--- src/rtl/cpu_scoreboard_pkg.sv ---
// Shared definitions for the CPU write-side hazard scoreboard.
//   - Register-file geometry and per-register in-flight limit.
//   - Drain FSM state encodings.
//   - Opcode classification helpers. L-class opcodes read src1 only.
//     R-class opcodes read both src1 and src2.
package cpu_scoreboard_pkg;

  localparam int NUM_REGS     = 16;
  localparam int REG_W        = 4;
  localparam int MAX_INFLIGHT = 4;
  localparam int CNT_W        = 3;

  // Drain FSM states. Kept as plain constants so older tools see the same encoding.
  localparam logic [1:0] ST_RUN   = 2'd0;
  localparam logic [1:0] ST_DRAIN = 2'd1;
  localparam logic [1:0] ST_DONE  = 2'd2;

  typedef logic [1:0] sb_state_t;

  // Opcodes that read src1 only.
  localparam logic [7:0] OP_L0 = 8'h11;
  localparam logic [7:0] OP_L1 = 8'h13;
  localparam logic [7:0] OP_L2 = 8'h15;
  localparam logic [7:0] OP_L3 = 8'h23;
  localparam logic [7:0] OP_L4 = 8'h25;
  localparam logic [7:0] OP_L5 = 8'h27;
  localparam logic [7:0] OP_L6 = 8'h85;
  localparam logic [7:0] OP_L7 = 8'h87;

  // Opcodes that read src1 and src2.
  localparam logic [7:0] OP_R0 = 8'h10;
  localparam logic [7:0] OP_R1 = 8'h12;
  localparam logic [7:0] OP_R2 = 8'h14;
  localparam logic [7:0] OP_R3 = 8'h16;
  localparam logic [7:0] OP_R4 = 8'h20;
  localparam logic [7:0] OP_R5 = 8'h22;
  localparam logic [7:0] OP_R6 = 8'h24;

  function automatic logic is_l_type(input logic [7:0] opcode);
    case (opcode)
      OP_L0, OP_L1, OP_L2, OP_L3, OP_L4, OP_L5, OP_L6, OP_L7: return 1'b1;
      default:                                                return 1'b0;
    endcase
  endfunction

  function automatic logic is_r_type(input logic [7:0] opcode);
    case (opcode)
      OP_R0, OP_R1, OP_R2, OP_R3, OP_R4, OP_R5, OP_R6: return 1'b1;
      default:                                         return 1'b0;
    endcase
  endfunction

endpackage

--- src/rtl/cpu_scoreboard_if.sv ---
// Signal bundle between the pipeline control and the scoreboard.
//
// The master modport is the pipeline side. It drives:
//   - fetch instruction
//   - issue strobe and destination register
//   - writeback strobe and destination register
//   - flush
//   - drain request
//
// The slave modport is the scoreboard side. It returns:
//   - hazard stall
//   - pending mask
//   - drain status
//   - sticky error flags
interface cpu_scoreboard_if;
  import cpu_scoreboard_pkg::*;

  logic [31:0]         if_instr;
  logic                issue_en;
  logic [REG_W-1:0]    issue_reg;
  logic                wb_en;
  logic [REG_W-1:0]    wb_reg;
  logic                flush;
  logic                drain_req;
  logic                rw_stall;
  logic [NUM_REGS-1:0] pending_mask;
  logic                drain_busy;
  logic                drain_done;
  logic                err_ovf;
  logic                err_unf;

  modport master (
    output if_instr, issue_en, issue_reg, wb_en, wb_reg, flush, drain_req,
    input  rw_stall, pending_mask, drain_busy, drain_done, err_ovf, err_unf
  );

  modport slave (
    input  if_instr, issue_en, issue_reg, wb_en, wb_reg, flush, drain_req,
    output rw_stall, pending_mask, drain_busy, drain_done, err_ovf, err_unf
  );

endinterface

--- src/rtl/cpu_scoreboard_counter.sv ---
// Saturating pending-write counter for one architectural register.
//
// Ports:
//   clk, rst_n  clock and asynchronous active-low reset
//   clear       zero the count; inc/dec in the same cycle are ignored
//   inc         a write to this register issued
//   dec         a write to this register retired
//   nonzero     count != 0
//   ovf         sticky: inc while the count is at MAX_INFLIGHT
//   unf         sticky: dec while the count is 0
module cpu_sb_counter #(
  parameter int CNT_W        = 3,
  parameter int MAX_INFLIGHT = 4
) (
  input  logic clk,
  input  logic rst_n,
  input  logic clear,
  input  logic inc,
  input  logic dec,
  output logic nonzero,
  output logic ovf,
  output logic unf
);

  localparam logic [CNT_W-1:0] CNT_MAX = CNT_W'(MAX_INFLIGHT);

  logic [CNT_W-1:0] cnt;

  // NOTE: state registers use non-blocking assignments so that every flop samples
  // pre-edge values, independent of block ordering.
  always_ff @(posedge clk or negedge rst_n) begin
    if (!rst_n) begin
      cnt <= '0;
      ovf <= 1'b0;
      unf <= 1'b0;
    end else if (clear) begin
      cnt <= '0;
    end else begin
      unique case ({inc, dec})
        2'b10: begin
          if (cnt == CNT_MAX) ovf <= 1'b1;
          else                cnt <= cnt + 1'b1;
        end
        2'b01: begin
          if (cnt == '0) unf <= 1'b1;
          else           cnt <= cnt - 1'b1;
        end
        default: ; // idle, or issue and retire cancel each other
      endcase
    end
  end

  assign nonzero = (cnt != '0);

endmodule

--- src/rtl/cpu_scoreboard.sv ---
// Write-side hazard tracker for the 5-stage CPU.
//
// Every register write is counted when it issues from decode and uncounted when it retires at writeback.
// rw_stall flags a read-after-write hazard for the instruction in fetch.
// It is computed from the registered pending mask only.
// A drain handshake (RUN -> DRAIN -> DONE -> RUN) lets branch control wait until no writes are in flight.
//
// Ports:
//   clk, rst_n  clock and asynchronous active-low reset
//   bus         cpu_scoreboard_if.slave; the instruction/issue/writeback/flush/drain inputs and the
//               stall/pending/drain/error outputs
module cpu_scoreboard
  import cpu_scoreboard_pkg::*;
(
  input  logic           clk,
  input  logic           rst_n,
  cpu_scoreboard_if.slave bus
);

  logic [NUM_REGS-1:0] nonzero;
  logic [NUM_REGS-1:0] ovf_vec;
  logic [NUM_REGS-1:0] unf_vec;

  for (genvar r = 0; r < NUM_REGS; r++) begin : g_cnt
    cpu_sb_counter #(
      .CNT_W        (CNT_W),
      .MAX_INFLIGHT (MAX_INFLIGHT)
    ) u_cnt (
      .clk     (clk),
      .rst_n   (rst_n),
      .clear   (bus.flush),
      .inc     (bus.issue_en && (bus.issue_reg == REG_W'(r))),
      .dec     (bus.wb_en    && (bus.wb_reg    == REG_W'(r))),
      .nonzero (nonzero[r]),
      .ovf     (ovf_vec[r]),
      .unf     (unf_vec[r])
    );
  end

  assign bus.pending_mask = nonzero;
  assign bus.err_ovf      = |ovf_vec;
  assign bus.err_unf      = |unf_vec;

  // Hazard decode. It looks only at registered counters. A write retiring this cycle therefore still
  // stalls its reader, and a write issuing this cycle does not stall yet.
  logic [7:0]       opcode;
  logic [REG_W-1:0] src1;
  logic [REG_W-1:0] src2;
  logic             stall;
  logic             unused_instr_bits;

  assign opcode            = bus.if_instr[31:24];
  assign src1              = bus.if_instr[19:16];
  assign src2              = bus.if_instr[15:12];
  assign unused_instr_bits = ^{bus.if_instr[23:20], bus.if_instr[11:0]};

  // NOTE: every always_comb output gets a default first so no path leaves it unassigned (no latch).
  always_comb begin
    stall = 1'b0;
    if (is_l_type(opcode))      stall = nonzero[src1];
    else if (is_r_type(opcode)) stall = nonzero[src1] | nonzero[src2];
  end

  assign bus.rw_stall = stall;

  // Drain FSM. DRAIN is always visited, even with nothing pending, so that drain_done always arrives
  // exactly two cycles or more after the request.
  sb_state_t state;
  sb_state_t state_nxt;

  always_comb begin
    state_nxt = state;
    case (state)
      ST_RUN:   if (bus.drain_req)            state_nxt = ST_DRAIN;
      ST_DRAIN: if (bus.pending_mask == '0)   state_nxt = ST_DONE;
      ST_DONE:                                state_nxt = ST_RUN;
      default:                                state_nxt = ST_RUN;
    endcase
    if (bus.flush) state_nxt = ST_RUN;
  end

  always_ff @(posedge clk or negedge rst_n) begin
    if (!rst_n) state <= ST_RUN;
    else        state <= state_nxt;
  end

  assign bus.drain_busy = (state == ST_DRAIN);
  assign bus.drain_done = (state == ST_DONE);

endmodule

--- src/flat_wrapper.sv ---
// flat-port wrapper written by rule: the top's interface ports become plain ports
module cpu_scoreboard_flat import cpu_scoreboard_pkg::*;
  (clk, rst_n, bus_if_instr, bus_issue_en, bus_issue_reg, bus_wb_en, bus_wb_reg, bus_flush, bus_drain_req, bus_rw_stall, bus_pending_mask, bus_drain_busy, bus_drain_done, bus_err_ovf, bus_err_unf);
  cpu_scoreboard_if bus_i ();
  input  logic clk;
  input  logic rst_n;
  input wire logic [$bits(bus_i.if_instr)-1:0] bus_if_instr;
  input wire logic [$bits(bus_i.issue_en)-1:0] bus_issue_en;
  input wire logic [$bits(bus_i.issue_reg)-1:0] bus_issue_reg;
  input wire logic [$bits(bus_i.wb_en)-1:0] bus_wb_en;
  input wire logic [$bits(bus_i.wb_reg)-1:0] bus_wb_reg;
  input wire logic [$bits(bus_i.flush)-1:0] bus_flush;
  input wire logic [$bits(bus_i.drain_req)-1:0] bus_drain_req;
  output wire logic [$bits(bus_i.rw_stall)-1:0] bus_rw_stall;
  output wire logic [$bits(bus_i.pending_mask)-1:0] bus_pending_mask;
  output wire logic [$bits(bus_i.drain_busy)-1:0] bus_drain_busy;
  output wire logic [$bits(bus_i.drain_done)-1:0] bus_drain_done;
  output wire logic [$bits(bus_i.err_ovf)-1:0] bus_err_ovf;
  output wire logic [$bits(bus_i.err_unf)-1:0] bus_err_unf;
  assign bus_i.if_instr = bus_if_instr;
  assign bus_i.issue_en = bus_issue_en;
  assign bus_i.issue_reg = bus_issue_reg;
  assign bus_i.wb_en = bus_wb_en;
  assign bus_i.wb_reg = bus_wb_reg;
  assign bus_i.flush = bus_flush;
  assign bus_i.drain_req = bus_drain_req;
  assign bus_rw_stall = bus_i.rw_stall;
  assign bus_pending_mask = bus_i.pending_mask;
  assign bus_drain_busy = bus_i.drain_busy;
  assign bus_drain_done = bus_i.drain_done;
  assign bus_err_ovf = bus_i.err_ovf;
  assign bus_err_unf = bus_i.err_unf;
  cpu_scoreboard u_core (.clk(clk), .rst_n(rst_n), .bus(bus_i));
endmodule
--- config.mk ---
export PLATFORM = ihp-sg13g2
export DESIGN_NAME = cpu_scoreboard_flat
export DESIGN_NICKNAME = d
export VERILOG_FILES = /design/src/rtl/cpu_scoreboard_pkg.sv /design/src/rtl/cpu_scoreboard_if.sv /design/src/rtl/cpu_scoreboard_counter.sv /design/src/rtl/cpu_scoreboard.sv /design/src/flat_wrapper.sv
export SDC_FILE = /design/constraint.sdc
export NUM_CORES = 1
export LEC_CHECK = 0
export ABC_AREA = 1
export BUFFER_PORTS_ARGS = -buffer_cell sg13g2_buf_4
export CORE_ASPECT_RATIO = 1.5
export CORE_MARGIN = 17
export CORE_UTILIZATION = 35
export CTS_BUF_LIST = sg13g2_buf_2
export DETAILED_ROUTE_END_ITERATION = 16
export GPL_ROUTABILITY_DRIVEN = 0
export PLACE_DENSITY = 0.52
export SYNTH_ARGS = -nofsm -noshare
export SYNTH_HDL_FRONTEND = slang
export SYNTH_HIERARCHICAL = 1
export SYNTH_SLANG_ARGS = --single-unit
export TNS_END_PERCENT = 50
--- constraint.sdc ---
create_clock -name clk -period 1.89 [get_ports clk]
set_input_delay 0.2835 -clock clk [delete_from_list [all_inputs] [get_ports clk]]
set_output_delay 0.2835 -clock clk [all_outputs]
set_load 0.03 [all_outputs]
==> results of run 1 <==
-- area by class of cell --
| class | instances | area (µm²) |
|---|---|---|
| Timing Repair Buffer | 131 | 1360 |
| Multi-Input combinational cell | 619 | 5740 |
| Sequential cell | 82 | 4030 |
| Fill cell | 2008 | 17900 |
| Inverter | 130 | 894 |
| Clock buffer | 17 | 154 |
| Clock inverter | 14 | 76.2 |
-- worst min path at each step --
stage,start,endpoint,cells past startpoint
after CTS,bus_drain_req,u_core/state[0],3
final,rst_n,u_core/g_cnt[4].u_cnt/unf,1
after global routing,bus_drain_req,u_core/state[0],3
after global placement,u_core/g_cnt[8].u_cnt/unf,u_core/g_cnt[8].u_cnt/unf,1
after detailed placement,u_core/g_cnt[8].u_cnt/unf,u_core/g_cnt[8].u_cnt/unf,1
after floorplan,u_core/g_cnt[12].u_cnt/unf,u_core/g_cnt[12].u_cnt/unf,1
-- metal layers --
| layer | track usage | up-vias | wire length (µm) |
|---|---|---|---|
| Metal1 | - | 3007 | - |
| Metal2 | 0.180 | 2415 | 12700 |
| Metal3 | 0.103 | 54 | 8930 |
| Metal4 | 0 | 2 | 407 |
| Metal5 | 0 | - | 2 |
-- what timing repair did --
action / in CTS / in global routing
gates resized for setup: 1 / 16
setup buffers: 0 / 45
hold buffers: 0 / 0
endpoints found under the setup margin: 1 / 1
pin swaps: 0 / 16
-- logic make-up after synthesis --
kind of cell / Yosys count / share of synthesized area
XOR/XNOR: 32 / 0.0432
AO/OA/AOI/OAI: 29 / 0.0270
buffers and inverters: 136 / 0.0951
AND/OR/NAND/NOR: 558 / 0.461
flip-flops: 82 / 0.374
-- flip-flops by register name (all words and copies together) (netlist names) --
register / count
u_core/state: 2
u_core/g_cnt.u_cnt/ovf: 16
u_core/g_cnt.u_cnt/unf: 16
u_core/g_cnt.u_cnt/cnt: 48
-- per-stage QoR --
stage | setup TNS (ns) | power (mW) | instances
floorplan | 0 | 3.50 | 837
global placement | 0 | 3.93 | 918
detailed placement | 0 | 3.93 | 918
CTS | 0 | 4.54 | 949
global route | -0.218 | 4.88 | 993
finish | 0 | 4.62 | 993
-- cells in the mapped netlist --
master / n
nand2_1: 224
nand3_1: 92
dfrbpq_1: 82
inv_1: 82
nor3_1: 46
nand2b_1: 35
nor2_2: 35
nand2_2: 34
xnor2_1: 32
inv_2: 29
nor2_1: 29
o21ai_1: 22
inv_4: 17
nor3_2: 15
nand3b_1: 12
nor4_1: 12
or2_2: 9
nor2b_2: 6
a21oi_2: 5
buf_2: 4
nand4_1: 4
nor2b_1: 4
a21oi_1: 2
buf_16: 2
inv_16: 1
inv_8: 1
nand2b_2: 1
-- critical path: stages, from the launching register on --
cell	delay (ns)
dfrbpq_2	0.22
nor2_2	0.08
buf_1	0.09
buf_1	0.06
buf_1	0.07
buf_1	0.06
buf_1	0.07
buf_1	0.06
buf_1	0.06
buf_1	0.06
buf_1	0.06
buf_1	0.06
buf_1	0.06
buf_1	0.06
buf_1	0.07
buf_1	0.08
buf_1	0.08
inv_1	0.05
nor3_2	0.12
nor2_2	0.09
inv_2	0.04
nand2_1	0.04
nand2_1	0.04
-- report_power, final --
group	internal [mW]	switching, mW
sequential	2.66	0.132
clock	0.198	0.431
combinational	0.521	0.674
total	3.38	1.24
==> key figures, run 1 <==
Outcome
  – Outcome: complete, but fails checks
  – Failing checks: max-fanout violations

Synth
  – FF+latch count, synth: 82
  – Synth cell types: 27
  – Mapped Cells: 837
  – Ranking of synthesized cells by area: dfrbpq_1, nand2_1, nand3_1
  – Yosys Warn Count: 20
  – Synth area leader: dfrbpq_1
  – Syn avg cell area: 12.8 µm²
  – Mapped cell area: 10700 µm²
  – Synth Net Count: 883
  – Synth top area share: 0.374
  – Sequential share of the synthesized area: 0.374

Clocking
  – Clk buf depth: 2
  – Clock-pin slew on the worst setup and hold paths: 0.07 ns
  – CTS tree: built
  – Worst-Skew Late Latency: 0.36 ns
  – H-tree depth: 4
  – Clk sink count: 82
  – CTS Buf Count: 17
  – Clk root buf: buf_2

Setup path
  – Reg-to-reg endpoint: u_core/g_cnt[14].u_cnt/cnt[2]
  – Worst setup SP type: flip-flop
  – Worst reg2reg path depth: 22
  – Crit path max fanout: 4
  – Critical path class: flip-flop to flip-flop
  – Critical path endpoint category: flip-flop
  – RR Startpoint: u_core/g_cnt[14].u_cnt/cnt[0]
  – Crit path to: u_core/g_cnt[14].u_cnt/cnt[2]
  – Reg-to-reg slack, setup: 0.1 ns
  – Worst endpoint required time: 2.13 ns
  – CP arrival: 2.03 ns
  – CP Launch Point: u_core/g_cnt[14].u_cnt/cnt[0]

Floorplanning
  – Std cell rows: 56
  – Boundary Pins: 67
  – Chip width: 177 µm
  – Tapcell count: 0
  – Starting Density: 0.356
  – Die Y: 249 µm
  – Core Area: 30200 µm²
  – Total die area: 44000 µm²

Layout
  – Proportion of layout cells with a drive suffix above 1: 0.247
  – Commonest non-fill, non-tap cell in the layout: nand2_1
  – Post-layout nets: 1027
  – # diodes: 0
  – Fin util: 0.406
  – Area Growth Syn to Fin: 14.0%
  – Commonest non-fill, non-tap cells in the layout: nand2_1, inv_1, nand3_1
  – Final instance area: 12300 µm²

Route
  – Number of routed nets with antenna violations: 0
  – Routed len/inst: 22.2 µm
  – Vias: 5478
  – Routed WL: 22.1 mm
  – Via density: 5.52
  – DR iter-0 viols: 234
  – DRC errors left: 0
  – DRT Pass-1 Iters: 4

Min path
  – Hold WC Path Type: input port to asynchronous set/reset pin

Run
  – MaxCap Viol Count: 0

Timing
  – Max frequency: 558 MHz
  – Skew final: 0.0144 ns
  – Worst hold slack: 0.150 ns
  – Final Max Tran Viols: 0
  – Worst setup margin: 0.0981 ns
  – Rel. slew slack: 0.859
  – Final period util: 0.948
  – Setup violators final: 0
  – Worst-Margin Slew: 0.355 ns
  – Min Clock Period, post-route: 1.79 ns
  – Final Hold Viols: 0
  – Max-fanout violation count: 1

Global route
  – Initial antenna violation count: 0
  – Largest net degree at the start of global routing: 17
  – Vias in the first global route: 5354
  – Remaining global-route overflow: 0
  – First-pass GRT wire length: 34.3 mm
  – Global-route usage over all layers: 0.0687

Power and ir drop
  – Pwr dens: 377 nW/µm²
  – Leakage: 1160 nW
  – VDD IR max: 9.73 mV

Placement
  – Pre-CTS setup slack: 0.295 ns
  – Cell Area, Placed: 11600 µm²
  – DP HPWL: 17.8 mm
  – Port Buffers: 50
(Power assumes the default switching activity.)
==> inputs of run 2 (changes only) <==
- SYNTH_HIERARCHICAL: 1 -> default
==> run 2 against run 1 <==
Effect of this change: die area is 3.7% lower; power shrank 1.7%; first-iteration DRC count is 29% higher; via count fell by 2.6%; the flow still finishes with violations (max-fanout violations); non-clock buffer count down 49; core utilization decreased by 1.1 points.
==> key figures, run 2 <==
Placement
  – Placed cell count: 850 (was 918)
  – Pre-CTS setup slack: 0.283 ns (was 0.295 ns)
  – DP HPWL: 18.4 mm (was 17.8 mm)
  – Port Buffers: 50 (unchanged)

Route
  – Routed WL: 22.7 mm (was 22.1 mm)
  – DRC errors left: 0 (unchanged)
  – Vias: 5333 (was 5478)
  – DRT Pass-1 Iters: 5 (was 4)
  – Via density: 6.04 (was 5.52)
  – Routed len/inst: 25.7 µm (was 22.2 µm)
  – DR iter-0 viols: 302 (was 234)
  – Number of routed nets with antenna violations: 0 (unchanged)

Synth
  – Mapped cell area: 10300 µm² (was 10700 µm²)
  – FF+latch count, synth: 82 (unchanged)
  – Simple-gate share of the synthesized area: 0.383 (was 0.461)
  – Sequential share of the synthesized area: 0.391 (was 0.374)
  – Post-synth top flop: dfrbpq_1 (unchanged)
  – Largest family of logic cells by synthesized area: simple AND/OR/NAND/NOR gates (unchanged)
  – Synth Net Count: 849 (was 883)
  – Post-synthesis compound-gate area fraction: 0.0873 (was 0.0270)
  – Mapped Cells: 803 (was 837)
  – Ranking of synthesized cells by area: dfrbpq_1, nand3_1, nand2_1 (was dfrbpq_1, nand2_1, nand3_1)
  – Post-synth top cells: nand2_1, inv_1, nand3_1 (was nand2_1, nand3_1, dfrbpq_1, inv_1, nor3_1)
  – Yosys Warn Count: 1 (was 20)
  – Synth cell types: 31 (was 27)
  – Syn avg cell area: 12.8 µm² (about the same)
  – Synth top area share: 0.391 (was 0.374)
  – Post-synthesis mux area share: 0 (unchanged)
  – Synth area leader: dfrbpq_1 (unchanged)
  – Most frequent cell after synthesis: nand2_1 (unchanged)
  – XOR/XNOR Fraction of Synth Area: 0.0481 (was 0.0432)

Global route
  – Remaining global-route overflow: 0 (unchanged)
  – Initial antenna violation count: 0 (unchanged)
  – Global-route usage over all layers: 0.0742 (was 0.0687)
  – First-pass GRT wire length: 35.3 mm (was 34.3 mm)
  – Largest net degree at the start of global routing: 17 (unchanged)
  – Vias in the first global route: 5219 (was 5354)

Layout
  – Proportion of layout cells with a drive suffix above 1: 0.163 (was 0.247)
  – # diodes: 0 (unchanged)
  – Fin cells: 883 (was 993)
  – Top reg by flops: u_core.g_cnt.u_cnt.cnt (was u_core/g_cnt.u_cnt/cnt)
  – Area Growth Syn to Fin: 9.36% (was 14.0%)
  – Post-layout nets: 917 (was 1027)
  – Commonest non-fill, non-tap cell in the layout: inv_1 (was nand2_1)
  – Fin util: 0.395 (was 0.406)
  – Max reg flops: 48 (unchanged)
  – Commonest non-fill, non-tap cells in the layout: inv_1, nand2_1, nand3_1 (was nand2_1, inv_1, nand3_1)
  – Top flop regs: u_core.g_cnt.u_cnt.cnt: 48 flops, u_core.g_cnt.u_cnt.ovf: 16 flops, u_core.g_cnt.u_cnt.unf: 16 flops (was u_core/g_cnt.u_cnt/cnt: 48 flops, u_core/g_cnt.u_cnt/ovf: 16 flops, u_core/g_cnt.u_cnt/unf: 16 flops)

Outcome
  – Failing checks: max-fanout violations (unchanged)
  – Outcome: complete, but fails checks (unchanged)

Clocking
  – Hold-fix buffers, CTS: 0 (unchanged)
  – Clk buf depth: 2 (unchanged)
  – Clock-pin slew on the worst setup and hold paths: 0.08 ns (was 0.07 ns)
  – Worst-Skew Late Latency: 0.35 ns (was 0.36 ns)
  – Clk sink count: 82 (unchanged)
  – Clk root buf: buf_2 (unchanged)
  – CTS tree: built (unchanged)
  – H-tree depth: 4 (unchanged)
  – CTS Buf Count: 17 (unchanged)

Timing
  – Worst setup margin: 0.192 ns (was 0.0981 ns)
  – Max frequency: 589 MHz (was 558 MHz)
  – TNS Setup: 0 ns (unchanged)
  – Skew final: 0.0206 ns (was 0.0144 ns)
  – Setup violators final: 0 (unchanged)
  – Rel. slew slack: 0.875 (was 0.859)
  – RSZ-0062 raised after global routing: false
  – Worst-Margin Slew: 0.314 ns (was 0.355 ns)
  – Final Hold Viols: 0 (unchanged)
  – Final period util: 0.899 (was 0.948)
  – Max-fanout violation count: 1 (unchanged)
  – Min Clock Period, post-route: 1.70 ns (was 1.79 ns)
  – Final Max Tran Viols: 0 (unchanged)

Floorplanning
  – Starting Density: 0.361 (was 0.356)
  – Core Area: 28400 µm² (was 30200 µm²)
  – Tapcell count: 0 (unchanged)
  – Std cell rows: 54 (was 56)
  – Boundary Pins: 67 (unchanged)
  – Chip width: 174 µm (was 177 µm)
  – Total die area: 42400 µm² (was 44000 µm²)
  – Die Y: 244 µm (was 249 µm)

Power and ir drop
  – Pwr dens: 405 nW/µm² (was 377 nW/µm²)
  – Design Power: 4.55 mW (was 4.62 mW)
  – VDD IR max: 7.17 mV (was 9.73 mV)
  – Leakage: 1110 nW (was 1160 nW)

Min path
  – Hold WC Path Type: input port to flip-flop (was input port to asynchronous set/reset pin)

Setup path
  – CP arrival: 1.41 ns (was 2.03 ns)
  – Critical path endpoint category: output pin (was flip-flop)
  – Worst setup SP type: flip-flop (unchanged)
  – Crit path max fanout: 5 (was 4)
  – Worst endpoint required time: 1.61 ns (was 2.13 ns)
  – Critical path class: flip-flop to output pin (was flip-flop to flip-flop)

Run
  – MaxCap Viol Count: 0 (unchanged)
run 2: changes by cell type after synthesis, moves of 9 or more:
cell / before / now
inv_4: 17 / 1
inv_1: 82 / 107
or2_2: 9 / 0
nor3_1: 46 / 31
buf_1: 0 / 22
nor2b_1: 4 / 13
nand2_2: 34 / 22
a21oi_1: 2 / 37
nor3_2: 15 / 4
nor2_2: 35 / 18
inv_2: 29 / 8
nand2_1: 224 / 111
nor2_1: 29 / 57
o21ai_1: 22 / 56
run 2: cells by family (layout without fill, tap and decap cells):
family | after synthesis | after routing
AO/OA/AOI/OAI | 97 | 97
XOR/XNOR | 34 | 34
flip-flops | 82 | 82
AND/OR/NAND/NOR | 441 | 441
buffers and inverters | 149 | 229
run 2: layer usage:
| metal | part of all wire | global-route usage | vias to the layer above | routed length (µm) |
|---|---|---|---|---|
| Metal1 | - | - | 2791 | - |
| Metal2 | 0.58 | 0.208 | 2418 | 13100 |
| Metal3 | 0.39 | 0.101 | 121 | 8770 |
| Metal4 | 0.035 | 0.00163 | 3 | 800 |
| Metal5 | 0.0015 | 0 | - | 33 |
run 2: area by class of cell:
type | count | area [µm²]
clock inverter | 14 | 76.2
clock buffer | 17 | 154
inverter | 116 | 651
timing repair buffer | 82 | 962
multi-input combinational | 572 | 5370
fill | 1865 | 17200
sequential | 82 | 4020
run 2: final timing paths:
path / from / endpoint / slack (ns) / cells past startpoint
setup / recovery: u_core.g_cnt[15].u_cnt.cnt[0] / bus_rw_stall / 0.19 / 10
hold / removal: bus_drain_req / u_core.state[0] / 0.11 / 3
setup reg to reg: u_core.g_cnt[5].u_cnt.cnt[0] / u_core.state[0] / 0.58 / 7
hold reg to reg: u_core.g_cnt[10].u_cnt.unf / u_core.g_cnt[10].u_cnt.unf / 0.30 / 1
max in group asynchronous: rst_n / u_core.g_cnt[0].u_cnt.cnt[2] / 1.16 / 3
min in group asynchronous: rst_n / u_core.g_cnt[10].u_cnt.unf / 0.16 / 1
run 2: timing repair:
action / in CTS / in global routing
setup endpoints to repair: 1 / 1
resized for setup: 3 / 5
pin swaps: 0 / 1
setup buffers: 0 / 2
run 2: stage by stage:
| stage | hold slack [ns] | area, µm² |
|---|---|---|
| detailed placement | 0.276 | 10900 |
| CTS | 0.0823 | 11200 |
| floorplan | 0.263 | 10300 |
| global placement | 0.273 | 10900 |
| finish | 0.114 | 11200 |
| global route | 0.0582 | 11200 |
run 2: critical path, cell delays in order (launching register included):
cell	delay, ns
dfrbpq_1	0.24
nor3_1	0.15
buf_2	0.15
inv_1	0.08
nand2_1	0.05
nand3_1	0.07
nand3_1	0.05
nand3_1	0.07
nand2_1	0.05
a21oi_1	0.07
buf_4	0.10
run 2: power breakdown:
part	total, mW	internal [mW]	switching [mW]
logic	1.10	0.445	0.654
clock network	0.626	0.198	0.427
registers	2.82	2.68	0.144
